$ cat src/rtl/imem_loader.sv
// Streams bytes into 32-bit little-endian words and writes them into instruction
// memory, holding the core in reset while a load session is in progress.
module imem_loader #(
    parameter int unsigned ADDR_WIDTH = 10,
    parameter int unsigned START_ADDR = 0
) (
    input  logic                  clock,
    input  logic                  reset,
    input  logic                  start,
    input  logic                  in_valid,
    input  logic [7:0]            in_data,
    input  logic                  in_last,
    output logic                  in_ready,
    output logic [ADDR_WIDTH-1:0] PC_write,
    output logic [31:0]           instruction_in,
    output logic                  imem_we,
    output logic                  core_reset,
    output logic                  busy,
    output logic                  done,
    output logic                  err,
    output logic [ADDR_WIDTH:0]   words_written
);

    localparam int unsigned CNT_WIDTH = ADDR_WIDTH + 1;
    localparam logic [ADDR_WIDTH-1:0] ADDR_FIRST = ADDR_WIDTH'(START_ADDR);
    localparam logic [ADDR_WIDTH-1:0] ADDR_MAX   = '1;

    typedef enum logic [1:0] {IDLE, COLLECT, WRITE, DONE} state_t;

    state_t                state;
    logic [ADDR_WIDTH-1:0] addr;
    logic [1:0]            byte_cnt;
    logic [31:0]           word;
    logic                  last_q;
    logic [31:0]           assembled_c;

    // Current word with the incoming byte merged into its little-endian lane.
    always_comb begin
        assembled_c = word;
        case (byte_cnt)
            2'd0:    assembled_c[7:0]   = in_data;
            2'd1:    assembled_c[15:8]  = in_data;
            2'd2:    assembled_c[23:16] = in_data;
            default: assembled_c[31:24] = in_data;
        endcase
    end

    always_ff @(posedge clock) begin
        if (reset) begin
            state          <= IDLE;
            addr           <= '0;
            byte_cnt       <= 2'd0;
            word           <= 32'd0;
            last_q         <= 1'b0;
            in_ready       <= 1'b0;
            PC_write       <= '0;
            instruction_in <= 32'd0;
            imem_we        <= 1'b0;
            core_reset     <= 1'b0;
            busy           <= 1'b0;
            done           <= 1'b0;
            err            <= 1'b0;
            words_written  <= '0;
        end else begin
            imem_we <= 1'b0;
            done    <= 1'b0;
            case (state)
                IDLE: begin
                    if (start) begin
                        state         <= COLLECT;
                        addr          <= ADDR_FIRST;
                        byte_cnt      <= 2'd0;
                        word          <= 32'd0;
                        last_q        <= 1'b0;
                        words_written <= '0;
                        err           <= 1'b0;
                        in_ready      <= 1'b1;
                        core_reset    <= 1'b1;
                        busy          <= 1'b1;
                    end
                end
                COLLECT: begin
                    if (in_valid && in_ready) begin
                        word     <= assembled_c;
                        byte_cnt <= byte_cnt + 2'd1;
                        if (byte_cnt == 2'd3 || in_last) begin
                            state          <= WRITE;
                            last_q         <= in_last;
                            in_ready       <= 1'b0;
                            imem_we        <= 1'b1;
                            PC_write       <= addr;
                            instruction_in <= assembled_c;
                            // A short final word is still written, but flagged.
                            if (byte_cnt != 2'd3) begin
                                err <= 1'b1;
                            end
                        end
                    end
                end
                WRITE: begin
                    byte_cnt      <= 2'd0;
                    word          <= 32'd0;
                    words_written <= words_written + CNT_WIDTH'(1);
                    if (addr != ADDR_MAX) begin
                        addr <= addr + ADDR_WIDTH'(1);
                    end
                    if (last_q || addr == ADDR_MAX) begin
                        // Running off the top of memory ends the session rather than wrapping.
                        if (!last_q) begin
                            err <= 1'b1;
                        end
                        state      <= DONE;
                        done       <= 1'b1;
                        core_reset <= 1'b0;
                    end else begin
                        state    <= COLLECT;
                        in_ready <= 1'b1;
                    end
                end
                default: begin
                    state <= IDLE;
                    busy  <= 1'b0;
                end
            endcase
        end
    end

endmodule

$ cat config.mk
export PLATFORM = ihp-sg13g2
export DESIGN_NAME = imem_loader
export DESIGN_NICKNAME = d
export VERILOG_FILES = /design/src/rtl/imem_loader.sv
export SDC_FILE = /design/constraint.sdc
export NUM_CORES = 1
export LEC_CHECK = 0
export ABC_AREA = 1
export ABC_CLOCK_PERIOD_IN_PS = 1500
export BUFFER_PORTS_ARGS = -buffer_cell sg13g2_buf_2
export CORE_MARGIN = 20
export CORE_UTILIZATION = 35
export CTS_CLUSTER_SIZE = 8
export DETAILED_ROUTE_END_ITERATION = 7
export MAX_ROUTING_LAYER = Metal4
export PLACE_DENSITY_LB_ADDON = 0.25
export RECOVER_POWER = 100
export SLEW_MARGIN = 40
export SYNTH_ARGS = -nofsm -noshare
export SYNTH_HDL_FRONTEND = slang
export SYNTH_SLANG_ARGS = --single-unit
$ cat constraint.sdc
create_clock -name clock -period 1.5 [get_ports clock]
set_clock_uncertainty 0.15 [all_clocks]
set_input_delay 0.15 -clock clock [delete_from_list [all_inputs] [get_ports clock]]
set_output_delay 0.15 -clock clock [all_outputs]
set_load 0.05 [all_outputs]
$ cat ihp-sg13g2_excerpts/config.mk
# From ihp-sg13g2/config.mk (excerpt)
# A value set with ?= is a default, which the design's own settings replace.
export DONT_USE_CELLS += \
sg13g2_lgcp_1 \
sg13g2_sighold \
sg13g2_slgcp_1 \
sg13g2_dfrbp_2
export IO_PLACER_V ?= Metal2
export IO_PLACER_H ?= Metal3
export CORE_MARGIN ?= 17.5
export PLACE_DENSITY ?= 0.65
export MIN_ROUTING_LAYER    ?= Metal2
export MAX_ROUTING_LAYER    ?= Metal5
$ cat ihp-sg13g2_excerpts/tech.lef
# From ihp-sg13g2/lef/sg13g2_tech.lef (excerpt)
LAYER Metal1
  TYPE ROUTING ;
  DIRECTION HORIZONTAL ;
  PITCH 0.42 ;
  WIDTH 0.16 ;
END Metal1
LAYER Metal2
  TYPE ROUTING ;
  DIRECTION VERTICAL ;
  PITCH 0.48 ;
  WIDTH 0.20 ;
END Metal2
LAYER Metal3
  TYPE ROUTING ;
  DIRECTION HORIZONTAL ;
  PITCH 0.42 ;
  WIDTH 0.20 ;
END Metal3
LAYER Metal4
  TYPE ROUTING ;
  DIRECTION VERTICAL ;
  PITCH 0.48 ;
  WIDTH 0.20 ;
END Metal4
LAYER Metal5
  TYPE ROUTING ;
  DIRECTION HORIZONTAL ;
  PITCH 0.42 ;
  WIDTH 0.20 ;
END Metal5
# From ihp-sg13g2/lef/sg13g2_stdcell.lef (excerpt)
SITE CoreSite
  CLASS CORE ;
  SIZE 0.48 BY 3.78 ;
END CoreSite
$ cat ihp-sg13g2_excerpts/setRC.tcl
# From ihp-sg13g2/setRC.tcl (excerpt)
# kohm/um and pF/um, for estimates until the routed wires are extracted.
set_layer_rc -layer Metal2 -resistance 2.53519E-03 -capacitance 1.69121E-04
set_layer_rc -layer Metal3 -resistance 1.54329E-03 -capacitance 1.82832E-04
set_layer_rc -layer Metal4 -resistance 6.31424E-04 -capacitance 1.66454E-04
set_layer_rc -layer Metal5 -resistance 6.84051E-04 -capacitance 8.57431E-05
set_wire_rc -signal -resistance 2.07259E-03 -capacitance 1.73072E-04
set_wire_rc -clock -resistance 2.48603E-03 -capacitance 1.44812E-04
$ cat ihp-sg13g2_excerpts/cells.lib
/* Excerpt of the cell library that the flow read, with its values unchanged. It holds, for a
   selection of cell families, the type with the most instances after synthesis of the first run.
   Some cells of the worst setup path after layout of the first run are included. Delay tables are
   given for some arcs of that path, cut to the rows and columns near its slews and loads.
   Everything else is left out. */
/* ihp-sg13g2/lib/sg13g2_stdcell_typ_1p20V_25C.lib */
library (sg13g2_stdcell_typ_1p20V_25C) {
  delay_model : table_lookup;
  capacitive_load_unit (1,pf);
  leakage_power_unit : "1pW";
  time_unit : "1ns";
  voltage_unit : "1V";
  input_threshold_pct_fall : 50;
  input_threshold_pct_rise : 50;
  nom_temperature : 25;
  nom_voltage : 1.2;
  output_threshold_pct_fall : 50;
  output_threshold_pct_rise : 50;
  slew_lower_threshold_pct_fall : 20;
  slew_lower_threshold_pct_rise : 20;
  slew_upper_threshold_pct_fall : 80;
  slew_upper_threshold_pct_rise : 80;
  operating_conditions (sg13g2_stdcell_typ_1p20V_25C) {
    process : 1;
    temperature : 25;
    voltage : 1.2;
  }
  lu_table_template (TIMING_DELAY_7x7ds1) {
    variable_1 : input_net_transition;
    variable_2 : total_output_net_capacitance;
  }
  cell (sg13g2_a21oi_1) {
    area : 9.072;
    cell_leakage_power : 114.477;
    pin (Y) {
      direction : "output";
      function : "!((A1*A2)+B1)";
    }
    pin (A1) {
      direction : "input";
      capacitance : 0.00301392;
    }
    pin (A2) {
      direction : "input";
      capacitance : 0.00304949;
    }
    pin (B1) {
      direction : "input";
      capacitance : 0.00287829;
    }
  }
  cell (sg13g2_a21oi_2) {
    area : 14.5152;
    pin (Y) {
      direction : "output";
      function : "!((A1*A2)+B1)";
      timing () {
        related_pin : "A2";
        timing_sense : negative_unate;
        timing_type : combinational;
        cell_rise (TIMING_DELAY_7x7ds1) {
          index_1 ("0.0186, 0.0966");
          index_2 ("0.001, 0.0468");
          values ( \
            "0.0509954, 0.185723", \
            "0.0785486, 0.218856" \
          );
        }
      }
    }
    pin (A1) {
      direction : "input";
      capacitance : 0.00581304;
    }
    pin (A2) {
      direction : "input";
      capacitance : 0.00608028;
    }
    pin (B1) {
      direction : "input";
      capacitance : 0.00564011;
    }
  }
  cell (sg13g2_buf_8) {
    area : 23.5872;
    pin (X) {
      direction : "output";
      function : "A";
      timing () {
        related_pin : "A";
        timing_sense : positive_unate;
        timing_type : combinational;
        cell_rise (TIMING_DELAY_7x7ds1) {
          index_1 ("0.0186, 0.0966");
          index_2 ("0.001, 0.1872");
          values ( \
            "0.0558704, 0.128711", \
            "0.0936785, 0.167695" \
          );
        }
      }
    }
    pin (A) {
      direction : "input";
      capacitance : 0.00856578;
    }
  }
  cell (sg13g2_dfrbpq_1) {
    area : 48.9888;
    cell_leakage_power : 510.516;
    pin (Q) {
      direction : "output";
      function : "IQ";
    }
    pin (CLK) {
      direction : "input";
      capacitance : 0.00276968;
    }
    pin (D) {
      direction : "input";
      capacitance : 0.00141962;
    }
    pin (RESET_B) {
      direction : "input";
      capacitance : 0.00508666;
    }
    ff (IQ,IQN) {
      clear : "RESET_B'";
      clocked_on : "CLK";
      next_state : "D";
    }
  }
  cell (sg13g2_dfrbpq_2) {
    area : 50.8032;
    pin (Q) {
      direction : "output";
      function : "IQ";
      timing () {
        related_pin : "CLK";
        timing_sense : non_unate;
        timing_type : rising_edge;
        cell_rise (TIMING_DELAY_7x7ds1) {
          index_1 ("0.0186, 0.0966");
          index_2 ("0.001, 0.0468");
          values ( \
            "0.167479, 0.239245", \
            "0.205028, 0.276785" \
          );
        }
      }
    }
    pin (CLK) {
      direction : "input";
      capacitance : 0.00277906;
    }
    pin (D) {
      direction : "input";
      capacitance : 0.00142328;
    }
    pin (RESET_B) {
      direction : "input";
      capacitance : 0.00513072;
    }
    ff (IQ,IQN) {
      clear : "RESET_B'";
      clocked_on : "CLK";
      next_state : "D";
    }
  }
  cell (sg13g2_inv_1) {
    area : 5.4432;
    cell_leakage_power : 63.0032;
    pin (Y) {
      direction : "output";
      function : "!(A)";
    }
    pin (A) {
      direction : "input";
      capacitance : 0.00286745;
    }
  }
  cell (sg13g2_inv_2) {
    area : 7.2576;
    pin (Y) {
      direction : "output";
      function : "!(A)";
      timing () {
        related_pin : "A";
        timing_sense : negative_unate;
        timing_type : combinational;
        cell_fall (TIMING_DELAY_7x7ds1) {
          index_1 ("0.0186, 0.0966, 0.174");
          index_2 ("0.001, 0.0468, 0.078");
          values ( \
            "0.0173028, 0.0716669, 0.106156", \
            "0.0342181, 0.117249, 0.15504", \
            "0.0429622, 0.15119, 0.195612" \
          );
        }
      }
    }
    pin (A) {
      direction : "input";
      capacitance : 0.00567488;
    }
  }
  cell (sg13g2_nand2_2) {
    area : 10.8864;
    pin (Y) {
      direction : "output";
      function : "!(A*B)";
      timing () {
        related_pin : "A";
        timing_sense : negative_unate;
        timing_type : combinational;
        cell_fall (TIMING_DELAY_7x7ds1) {
          index_1 ("0.0186, 0.0966");
          index_2 ("0.001, 0.0468");
          values ( \
            "0.027759, 0.128487", \
            "0.0486642, 0.169885" \
          );
        }
      }
    }
    pin (A) {
      direction : "input";
      capacitance : 0.00559162;
    }
    pin (B) {
      direction : "input";
      capacitance : 0.00571313;
    }
  }
  cell (sg13g2_nand3_1) {
    area : 9.072;
    pin (Y) {
      direction : "output";
      function : "!(A*B*C)";
      timing () {
        related_pin : "C";
        timing_sense : negative_unate;
        timing_type : combinational;
        cell_fall (TIMING_DELAY_7x7ds1) {
          index_1 ("0.0966, 0.174, 0.3294");
          index_2 ("0.001, 0.0234, 0.039");
          values ( \
            "0.0828929, 0.223763, 0.317191", \
            "0.099889, 0.250183, 0.344842", \
            "0.123249, 0.295429, 0.395541" \
          );
        }
      }
    }
    pin (A) {
      direction : "input";
      capacitance : 0.00287977;
    }
    pin (B) {
      direction : "input";
      capacitance : 0.00300949;
    }
    pin (C) {
      direction : "input";
      capacitance : 0.00297917;
    }
  }
  cell (sg13g2_nor2_2) {
    area : 10.8864;
    pin (Y) {
      direction : "output";
      function : "!(A+B)";
      timing () {
        related_pin : "B";
        timing_sense : negative_unate;
        timing_type : combinational;
        cell_rise (TIMING_DELAY_7x7ds1) {
          index_1 ("0.0186, 0.0966");
          index_2 ("0.001, 0.0234");
          values ( \
            "0.0310609, 0.0993172", \
            "0.0515849, 0.133242" \
          );
        }
      }
    }
    pin (A) {
      direction : "input";
      capacitance : 0.00580332;
    }
    pin (B) {
      direction : "input";
      capacitance : 0.00560432;
    }
  }
}
---- Word-level counts from Yosys, hierarchy flattened ----
Cells that the tools add are included.
storage, ports and cells
  latch bits .............................. 0
  logic and storage cells ................. 99
  bits in read-only memories .............. 0
  flip-flop bits (word level) ............. 106
  output and inout bits ................... 59
  memories kept ........................... 0
  RAM bits ................................ 0
operators by class
  $mul .................................... 0
  add/subtract/negate cells ............... 3
  div/mod/pow operators ................... 0
  reductions and logical operators ........ 22
  shifts and indexed selects .............. 0
  bitwise logic cells ..................... 4
  order comparisons ....................... 0
  eq/ne operators ......................... 16
  multiplexer cells ....................... 40
operators by type and width
  operator               count
  $pmux 32 s3            1
  $mux 32                2
  $mux 8                 4
  $pmux 11 s2            1
  $mux 10                2
  $pmux 10 s2            1
  $ne 2x2->1 const B     9
  $mux 1                 15
  $reduce_and 3->1       5
  $mux 2                 6
  $pmux 2 s3             2
  $add 11x1->11 const B  1
  $mux 11                1
  $add 10x1->10 const B  1
  $eq 10x10->1 const B   1
  $ne 10x10->1 const B   1
  $reduce_and 7->1       1
  $eq 2x2->1 const B     3
  $pmux 1 s2             3
  $pmux 1 s3             2
  $reduce_or 3->1        2
  $reduce_and 5->1       1
  $eq 2x1->1 const B     2
  $logic_not 2->1        2
  other kinds (9)        16

---- Depth between registers and ports, before layout ----
Gate-level depths: netlist of the first run.
  word-level depth ........................ 5
  depth in mapped cells ................... 11
  depth with buffers taken out ............ 11

---- Least setup slack after synthesis of the first run ----
OpenSTA, ideal clock, no wires.
  kind .................................... register -> register
  start ................................... register words_written[0]
  end ..................................... register words_written[9]
  period minus slack after synthesis ...... 1.448 ns
  stages on the path, launching flop included .. 12
  required time ........................... 1.220 ns
  data arrival time ....................... 1.168 ns
  slack ................................... 0.052 ns
  cell sequence ........................... dfrbpq_1 > nand2_1 > nor2b_1 > nand2_1 > inv_1 > nand3_1 > nor2_1 > inv_1 > nor2_1 > and2_1 > nor2_1 > nor3_1
on the way
  longest elaborated chain between the ends .. 2
ends and longest elaborated chain
  what                    RTL line  source
  start, declared         21        output logic [ADDR_WIDTH:0] words_written
  start signal, assigned  103       words_written <= words_written + CNT_WIDTH'(1);
  $add 11x1->11           103
  $pmux 11 s2             67        case (state)
Every way passes these cells.
A chain may end at the register's enable or synchronous reset.

---- Worst setup path after layout of the first run ----
  start ................................... register addr[1]
  end ..................................... register addr[3]
on the way
  longest elaborated chain between the ends .. 3
  elaborated cells on any way between the ends .. 6
ends and longest elaborated chain
  what                                             RTL line  source
  start, declared                                  31        logic [ADDR_WIDTH-1:0] addr;
  start signal, assigned                           105       addr <= addr + ADDR_WIDTH'(1);
  $add 10x1->10 or $ne 10x10->1 (tied branches)    105, 104
  $mux 10 or $ne 2x2->1 (tied branches)            n/a
  $pmux 10 s2 or $reduce_and 3->1 (tied branches)  n/a
Several ways; a longest one is shown, not always the timed one. The select of a mux whose other input is x is not followed.

---- Cells and area after synthesis of the first run, for the excerpt's cell types ----
cells by type
  library cell      count  area (µm²)
  dfrbpq_1          106    5192.8
  a21oi_1           69     626.0
  inv_1             69     375.6
  nand3_1           36     326.6
  buf_8             6      141.5
  nor2_2            6      65.3
  inv_2             4      29.0
  nand2_2           2      21.8
  other types (19)  279    2392.4
  all cells         577    9171.0

---- Worst setup path after layout of the first run, arc by arc ----
With extracted wires. A load is pins plus wire; the timer also models wire resistance, so a delay can differ from the table's value at that load.
launch
  kind .................................... register -> register
  launch clock arrival .................... 0.2940 ns
arc by arc
  library cell  arc     transitions  wire delay to the input (ns)  slew at the input (ns)  load capacitance (pF)  arc delay (ns)  output arrival (ns)
  dfrbpq_2      CLK->Q  rise->rise   0.0000                        0.0294                  0.0156                 0.1955          0.4895
  nand2_2       A->Y    rise->fall   0.0002                        0.0448                  0.0176                 0.0736          0.5634
  nor3_2        B->Y    fall->rise   0.0002                        0.0656                  0.0109                 0.1244          0.6880
  nand3_1       C->Y    rise->fall   0.0001                        0.1053                  0.0104                 0.1446          0.8327
  nor3_2        A->Y    fall->rise   0.0001                        0.1130                  0.0164                 0.1682          1.0010
  nand3_1       B->Y    rise->fall   0.0003                        0.1364                  0.0118                 0.1607          1.1620
  nand2_2       A->Y    fall->rise   0.0001                        0.1263                  0.0163                 0.0757          1.2378
  inv_2         A->Y    rise->fall   0.0001                        0.0599                  0.0094                 0.0390          1.2770
  nor2_2        B->Y    fall->rise   0.0001                        0.0266                  0.0124                 0.0684          1.3455
  buf_8         A->X    rise->rise   0.0001                        0.0698                  0.0545                 0.1014          1.4470
  nand2_2       A->Y    rise->fall   0.0007                        0.0407                  0.0095                 0.0535          1.5012
  a21oi_2       A2->Y   fall->rise   0.0001                        0.0428                  0.0037                 0.0677          1.5690
end of the path
  data arrival time ....................... 1.5690 ns
  required time ........................... 1.5196 ns
  slack ................................... -0.0494 ns

==> results of run 1 <==
## layer usage
layer,up-vias,GRT usage
Metal1,2345,-
Metal4,0,0
Metal5,-,-
Metal2,1867,0.1443
Metal3,63,0.09162
## repair_timing
| item | 4_1_cts | 5_1_grt |
|---|---|---|
| gates resized for setup | 0 | 21 |
| endpoints found under the hold margin | 7 | 0 |
| endpoints found under the setup margin | 0 | 57 |
| setup buffers | 0 | 9 |
| hold buffers | 3 | 0 |
## final cells by class
type                            count  area (um2)  share of cell area
Clock buffer                       17       749.3             0.06496
Clock inverter                      6       32.66            0.002831
Inverter                           74       417.3             0.03617
Multi-Input combinational cell    359        3197              0.2771
Sequential cell                   106        5198              0.4506
Tie cell                          106       769.3             0.06669
Timing Repair Buffer              143        1172              0.1016
## layout by cell type (no fill, tap or decap), types with 8 or more instances in the layout
cell	netlist	routed
tiehi	1	106
nand3_1	36	36
o21ai_1	68	68
inv_1	69	74
a21oi_1	69	66
nand2_2	2	9
nand2_1	60	53
buf_2	9	28
dfrbpq_1	106	103
nor3_1	13	12
a22oi_1	20	20
buf_1	17	108
nor2_1	62	60
nor2_2	6	8
buf_16	0	16
## how the worst max path moves through the flow
stage / from / endpoint / cells after the start / slack [ns]
2_1_floorplan: words_written[0] / words_written[9] / 11 / 0.05
3_3_place_gp: words_written[0] / words_written[9] / 11 / 0.04
3_5_place_dp: words_written[0] / words_written[9] / 11 / 0.04
4_1_cts: addr[1] / addr[5] / 11 / 0.03
5_1_grt: addr[1] / addr[3] / 11 / -0.17
6_report: addr[1] / addr[3] / 11 / -0.05
## worst register-to-register path, delay by kind of cell (launching register included)
kind | cells | stage delay [ns]
flops | 1 | 0.20
buf+inv | 2 | 0.14
compound gates | 1 | 0.07
simple gates | 8 | 0.86
## cells by family (layout without fill, tap and decap cells)
family / Yosys count / in the layout / share of synthesized area
simple gates: 196 / 196 / 0.1743
other cells: 1 / 106 / 0.0007914
compound gates: 163 / 163 / 0.1677
flops: 106 / 106 / 0.5662
buf+inv: 111 / 240 / 0.09101
## flip-flops by register name, indices dropped and copies added (netlist names)
signal,count
addr,10
last_q,1
word,32
busy,1
err,1
done,1
imem_we,1
core_reset,1
in_ready,1
byte_cnt,2
instruction_in,32
state,2
words_written,11
PC_write,10
## power groups by stage
| stage | Combinational (mW) | Clock (mW) | Sequential [mW] |
|---|---|---|---|
| floorplan | 0.404 | 0 | 4.30 |
| global placement | 0.867 | 0 | 4.11 |
| detailed placement | 0.871 | 0 | 4.12 |
| CTS | 0.880 | 2.49 | 4.08 |
| global route | 0.948 | 2.58 | 4.09 |
| finish | 0.853 | 2.42 | 4.08 |
## per-stage QoR
stage | utilization | hold slack [ns] | cells | TNS (ns) | instance area, um2
2_1_floorplan | - | 0.1098 | 682 | 0 | 9934
3_3_place_gp | 0.4169 | 0.1263 | 776 | 0 | 10670
3_5_place_dp | 0.4169 | 0.1279 | 776 | 0 | 10670
4_1_cts | 0.4493 | 0.06197 | 802 | 0 | 11510
5_1_grt | 0.4505 | 0.08763 | 811 | -1.626 | 11540
6_report | 0.4505 | 0.07633 | 811 | -0.2987 | 11540
==> impl_metrics.json, run 1 <==
{
  "run_status": "finished, violations left",
  "failed_checks": "fanout limit, setup timing",
  "fin_crit_sh": 1.033,
  "cpPeakStageDelay_ns": 0.20,
  "drt_wl_total_mm": 17.42,
  "grt_pass1_wl_mm": 27.58,
  "wl_metal4_um": 433,
  "grt_usage": 0.07979,
  "dieArea_mm2": 0.04076,
  "hpwl_mm": 13.58,
  "pin_count": 72,
  "min_to": "instruction_in[23]",
  "rsz0062_at_grt": "true",
  "min_from": "in_data[7]",
  "synth_top_flop_cell": "dfrbpq_1",
  "dp_slack_ns": 0.04147,
  "worst_path_most_repeated_cell": "nand2_2",
  "root_buffer": "buf_8",
  "cp.arrival_ns": 1.57,
  "wl_metal3_mm": 7.613,
  "path_delay_family": "simple AND/OR/NAND/NOR gates",
  "holdPathStages": 5,
  "die_y_um": 201.9,
  "r2r_start": "addr[1]",
  "overflow": 0,
  "ys_types": 27,
  "cp.required_ns": 1.52,
  "worst-path-buf-inv": 2,
  "n_antenna_cell": 0,
  "peakVddDrop_mv": 11.68,
  "routed.top_layer": "Metal4",
  "p_int_mw": 5.869,
  "initial_core_util": 0.3582,
  "yosysTopAreaCell": "dfrbpq_1",
  "synth_area_mm2": 0.009172,
  "fin_total_pwr_mw": 7.354,
  "critPathKind": "flip-flop to flip-flop",
  "cts_buffers": 17,
  "p_sw_mw": 1.484,
  "r2r_slack_ns": -0.05,
  "ant_nets": 0,
  "drtIter0Drc": 189,
  "cp_max_fo": 8,
  "post-synth-top-count-cell": "dfrbpq_1",
  "place_congestion": 0.6186,
  "grt_start_max_net_pins": 17,
  "yosysWarnings": 1,
  "seq_power_share": 0.555,
  "core_area_mm2": 0.02560,
  "rr_endpoint": "addr[3]",
  "synth_area_leaders": "dfrbpq_1 57%, a21oi_1 6.8%, o21ai_1 6.7%, nor2_1 4.9%, nand2_1 4.7%",
  "clkLatencyLatePin_ns": 0.29,
  "drt-vias-per-instance": 5.271,
  "fmax_mhz": 645.4,
  "die-width_um": 201.9,
  "reg2reg_depth": 11,
  "io_buffers": 71,
  "powerDensity_mw_per_mm2": 637.5,
  "num_vias": 4275,
  "clockBufferDepth": 2,
  "synthTopCellsByCount": "106 x dfrbpq_1, 69 x a21oi_1, 69 x inv_1, 68 x o21ai_1, 62 x nor2_1",
  "ys_seq_area_frac": 0.5662,
  "syn_avg_cell_area_um2": 15.90,
  "layout.nets": 820,
  "cap_violations": 0,
  "start_kind": "flip-flop",
  "cts.sinks": 106,
  "area_growth_pct": 25.78,
  "worstMarginPinSlew_ns": 0.2403,
  "hold_class": "primary input to flip-flop",
  "drc": 0,
  "synth_top_area_frac": 0.5662,
  "ys_ff_latch": 106,
  "layout_setup_ws_ns": -0.04935,
  "syn_inst": 577,
  "first_pass_iters": 4,
  "slew_headroom": 0.9042,
  "htree_levels": 4,
  "avgRoutedWirePerCell_um": 21.48,
  "fin_crit_ns": 1.549,
  "p_sw_frac": 0.2018,
  "fillerInstances": 1617,
  "path_clk_slew_ns": 0.03,
  "leakage_nw": 918.3,
  "cp_slowest_cell": "dfrbpq_2",
  "slew_violations": 0,
  "finalHoldViolations": 0,
  "antenna_found_initial": 0,
  "combPwrFrac": 0.116,
  "cp_cell_sequence": "nand2_2, nor3_2, nand3_1, nor3_2, nand3_1, nand2_2, inv_2, nor2_2, buf_8, nand2_2, a21oi_2",
  "finalSetupViolations": 9,
  "drv_fanout": 1,
  "nWellTaps": 0,
  "end_kind": "flip-flop",
  "cts_tree": "built",
  "layout-drive-gt1-share": 0.1011,
  "wirelength_metal2_mm": 9.376,
  "rows": 42,
  "grt_pass1_vias": 4397,
  "clock_power_share": 0.329
}
Power figures use the tool's default switching activity.
==> inputs of run 2 (changes only) <==
--- a/config.mk
+++ b/config.mk
@@ -9,5 +9,4 @@
 export ABC_CLOCK_PERIOD_IN_PS = 1500
 export BUFFER_PORTS_ARGS = -buffer_cell sg13g2_buf_2
-export CORE_MARGIN = 20
 export CORE_UTILIZATION = 35
 export CTS_CLUSTER_SIZE = 8
--- a/constraint.sdc
+++ b/constraint.sdc
@@ -3,3 +3,3 @@
 set_input_delay 0.15 -clock clock [delete_from_list [all_inputs] [get_ports clock]]
 set_output_delay 0.15 -clock clock [all_outputs]
-set_load 0.05 [all_outputs]
+set_load 0.005 [all_outputs]
==> impl_metrics.json, run 2 (synthesis gave the netlist of run 1 again) <==
{
  "slew_violations": 0,
  "peakVddDrop_mv": 6.392,
  "hpwl_mm": 13.87,
  "drt_wl_total_mm": 17.66,
  "clockBufferDepth": 2,
  "rows": 42,
  "final_cell_mix": "115 x buf_1, 106 x tiehi, 102 x dfrbpq_1, 74 x inv_1",
  "reg2reg_depth": 11,
  "layout-drive-gt1-share": 0.08589,
  "die_y_um": 196.9,
  "ant_nets": 0,
  "dieArea_mm2": 0.03876,
  "end_kind": "flip-flop",
  "cts_tree": "built",
  "rsz0062_at_grt": "true",
  "worstMarginPinSlew_ns": 0.2494,
  "overflow": 0,
  "die-width_um": 196.9,
  "critPathKind": "flip-flop to flip-flop",
  "r2r_start": "addr[1]",
  "drt-vias-per-instance": 5.245,
  "layout_commonest_cell": "buf_1",
  "grt_pass1_vias": 4450,
  "drv_fanout": 1,
  "cp.arrival_ns": 1.51,
  "start_kind": "flip-flop",
  "fillerInstances": 1608,
  "cts_buffers": 17,
  "grt_pass1_wl_mm": 27.87,
  "dp_slack_ns": 0.02180,
  "root_buffer": "buf_8",
  "powerDensity_mw_per_mm2": 622.9,
  "cp.required_ns": 1.52,
  "cp_max_fo": 8,
  "avgRoutedWirePerCell_um": 21.66,
  "drtIter0Drc": 149,
  "layout_setup_ws_ns": 0.01593,
  "reg.largest.list": "instruction_in (32), word (32), words_written (11)",
  "failed_checks": "hold timing, fanout limit",
  "utilization": 0.4511,
  "rr_endpoint": "addr[5]",
  "cap_violations": 0,
  "pin_count": 72,
  "core_area_mm2": 0.02560,
  "grt_start_max_net_pins": 17,
  "cp-endpoint": "addr[5]",
  "drc": 0,
  "num_vias": 4275,
  "fin_crit_sh": 0.9894,
  "path_clk_slew_ns": 0.03,
  "crit_path_start": "addr[1]",
  "finalSetupViolations": 0,
  "layout.nets": 824,
  "nWellTaps": 0,
  "fin_crit_ns": 1.484,
  "area_growth_pct": 25.94,
  "r2r_slack_ns": 0.02,
  "io_buffers": 71,
  "clkLatencyLatePin_ns": 0.30,
  "hold_class": "primary input to flip-flop",
  "initial_core_util": 0.3582,
  "finalHoldViolations": 1,
  "antenna_found_initial": 0,
  "n_antenna_cell": 0,
  "slew_headroom": 0.9005,
  "cts.sinks": 106,
  "run_status": "finished, violations left",
  "place_congestion": 0.5910,
  "fmax_mhz": 673.8,
  "leakage_nw": 917.4,
  "grt_usage": 0.08608,
  "first_pass_iters": 4,
  "hold-worst-slack_ns": -0.002173,
  "htree_levels": 4
}
## run 2: area by class of cell
cell class / instances / area (um2) / area share
Inverter: 74 / 417.3 / 0.03613
Clock buffer: 17 / 749.3 / 0.06488
Sequential cell: 106 / 5200 / 0.4502
Tie cell: 106 / 769.3 / 0.06660
Clock inverter: 6 / 32.66 / 0.002828
Multi-Input combinational cell: 359 / 3157 / 0.2733
Timing Repair Buffer: 147 / 1225 / 0.1060
## run 2: metal layers
layer   GRT usage  wire (um)  vias up
Metal2     0.1549       9562     1888
Metal5          -          0        -
Metal1          -          -     2354
Metal3    0.09942       7889       33
Metal4          0        203        0
## run 2: worst min-delay path by stage
stage / startpoint / end / slack (ns) / depth (start not counted)
floorplan: in_last / last_q / 0.11 / 2
global placement: instruction_in[20] / instruction_in[20] / 0.13 / 2
detailed placement: instruction_in[3] / instruction_in[3] / 0.13 / 2
CTS: start / state[0] / 0.005 / 3
global route: start / state[0] / 0.004 / 3
finish: start / state[0] / -0.002 / 3
## run 2: repair_timing
action                                 in CTS  in global routing
gates resized for setup                     0                 15
setup buffers                               0                 12
setup endpoints to repair                   0                 83
endpoints found under the hold margin       9                  0
hold buffers                                3                  0
## run 2: through the flow
| step | std cells | total power [mW] | area [um2] | TNS, ns | hold WS, ns |
|---|---|---|---|---|---|
| floorplan | 682 | 4.510 | 9934 | 0 | 0.1098 |
| detailed placement | 777 | 4.824 | 10760 | 0 | 0.1303 |
| CTS | 803 | 7.296 | 11590 | 0 | 0.004859 |
| finish | 815 | 7.195 | 11550 | 0 | -0.002173 |
| global placement | 777 | 4.811 | 10760 | 0 | 0.1263 |
| global route | 815 | 7.454 | 11550 | -0.8999 | 0.004469 |
## run 2: worst max-delay path, stage by stage, from the launching register on
cell and delay (ns):
dfrbpq_2 0.19, nand2_2 0.07, nor3_2 0.12, nand3_1 0.14
nor3_2 0.16, nand3_1 0.15, nand2_2 0.06, inv_2 0.04
nor2_2 0.07, buf_8 0.10, nand2_1 0.06, a21oi_1 0.07
## run 2: where the power goes
| part | internal, mW | switching, mW |
|---|---|---|
| Sequential | 4.03 | 0.0540 |
| Combinational | 0.248 | 0.420 |
| Clock | 1.61 | 0.836 |
==> inputs of run 3 (changes only) <==
- ABC_CLOCK_PERIOD_IN_PS: 1500 -> 1300
- REMOVE_ABC_BUFFERS: unset -> 1
- clock period: 1.5 -> 1.3 ns (I/O delays scaled with it)
==> impl_metrics.json, run 3 (synthesis gave the netlist of run 1 again) <==
{
  "root_buffer": "buf_8",
  "grt_pass1_wl_mm": 29.12,
  "layout-drive-gt1-share": 0.1434,
  "avgRoutedWirePerCell_um": 21.39,
  "n_antenna_cell": 0,
  "fin_crit_sh": 1.089,
  "die_y_um": 196.9,
  "ant_nets": 0,
  "io_buffers": 71,
  "layout_commonest_cell": "buf_1",
  "area_growth_pct": 36.50,
  "dieArea_mm2": 0.03876,
  "reg.largest.list": "instruction_in (32), word (32), words_written (11)",
  "overflow": 0,
  "cp_slowest_cell": "dfrbpq_2",
  "fin_total_pwr_mw": 8.551,
  "failed_checks": "fanout limit, setup timing",
  "drc": 0,
  "layout.nets": 874,
  "fmax_mhz": 706.2,
  "cts.sinks": 106,
  "finalSetupViolations": 47,
  "clkLatencyLatePin_ns": 0.30,
  "clockBufferDepth": 2,
  "nWellTaps": 0,
  "grt_usage": 0.09005,
  "start_kind": "flip-flop",
  "min_from": "in_data[3]",
  "path_clk_slew_ns": 0.03,
  "r2r_slack_ns": -0.12,
  "place_congestion": 0.6318,
  "num_vias": 4439,
  "drt-vias-per-instance": 5.132,
  "antenna_found_initial": 0,
  "crit_path_start": "addr[1]",
  "layout_setup_ws_ns": -0.1159,
  "cp_max_fo": 3,
  "core_area_mm2": 0.02560,
  "r2r_start": "addr[1]",
  "dp_slack_ns": -0.09992,
  "die-width_um": 196.9,
  "worstMarginPinSlew_ns": 0.2230,
  "cpPeakStageDelay_ns": 0.19,
  "powerDensity_mw_per_mm2": 683.0,
  "worst-path-buf-inv": 2,
  "path_delay_family": "simple AND/OR/NAND/NOR gates",
  "slew_violations": 0,
  "drtIter0Drc": 194,
  "cp_cell_sequence": "nand2_2, nor3_2, nand3_1, nor3_2, nand3_1, nand2_2, inv_2, nor2_2, buf_2, nand2_1, a21oi_1",
  "rsz0062_at_grt": "true",
  "critPathKind": "flip-flop to flip-flop",
  "pin_count": 72,
  "initial_core_util": 0.3582,
  "leakage_nw": 881.8,
  "cp.arrival_ns": 1.43,
  "cts_buffers": 17,
  "rows": 42,
  "grt_pass1_vias": 4668,
  "first_pass_iters": 4,
  "peakVddDrop_mv": 30.33,
  "end_kind": "flip-flop",
  "hpwl_mm": 14.22,
  "hold_class": "primary input to flip-flop",
  "final_cell_mix": "138 x buf_1, 106 x tiehi, 99 x dfrbpq_1, 71 x inv_1, 68 x o21ai_1",
  "cp.required_ns": 1.32,
  "slew_headroom": 0.9111,
  "drv_fanout": 1,
  "fin_crit_ns": 1.416,
  "htree_levels": 4,
  "cap_violations": 0,
  "run_status": "finished, violations left",
  "cts_tree": "built",
  "finalHoldViolations": 0,
  "grt_start_max_net_pins": 17,
  "drt_wl_total_mm": 18.50
}
[run 3: area by class of cell]
cell class,instances,area [um2]
sequential,106,5206
inverter,74,422.8
clock buffer,17,749.3
clock inverter,6,32.66
timing repair buffer,197,2099
multi-input combinational,359,3241
fill,1544,13090
tie,106,769.3
[run 3: worst min-delay path, cell delays in order]
cell	delay (ns)
buf_2	0.06
inv_1	0.07
nor2_1	0.05
a21oi_1	0.06
o21ai_1	0.07
[run 3: through the flow]
stage	utilization	hold WS, ns	std cells	cell area (um2)	setup TNS (ns)
after floorplan	-	0.03272	645	9515	-27.37
after global placement	0.4362	0.1254	811	11170	-0.1397
after detailed placement	0.4362	0.1299	811	11170	-2.183
after CTS	0.4751	0.009746	850	12170	-0.8847
after global routing	0.4889	0.02971	865	12520	-9.360
final	0.4889	0.02323	865	12520	-2.639
[run 3: power by group]
group,switching (mW),internal [mW],total (mW)
Sequential,0.0559,4.65,4.70
Combinational,0.549,0.497,1.05
Clock,0.942,1.86,2.80
Total,1.55,7.00,8.55
[run 3: final timing paths]
path | to | cells after the start
hold reg to reg | instruction_in[31] | 2
setup / recovery | addr[7] | 11
setup reg to reg | addr[7] | 11
hold / removal | instruction_in[11] | 5
[run 3: repair_timing]
action | 4_1_cts | 5_1_grt
setup buffers | 13 | 16
hold buffers | 3 | 0
resized for setup | 20 | 51
setup endpoints to repair | 57 | 80
endpoints found under the hold margin | 7 | 0
pin swaps | 8 | 13
[run 3: metal layers]
metal	wire [um]	vias to the layer above	part of all wire	GRT usage
Metal1	-	2457	-	-
Metal2	10340	1930	0.56	0.1629
Metal3	7861	52	0.42	0.1033
Metal5	0	-	0	-
Metal4	295	0	0.016	0
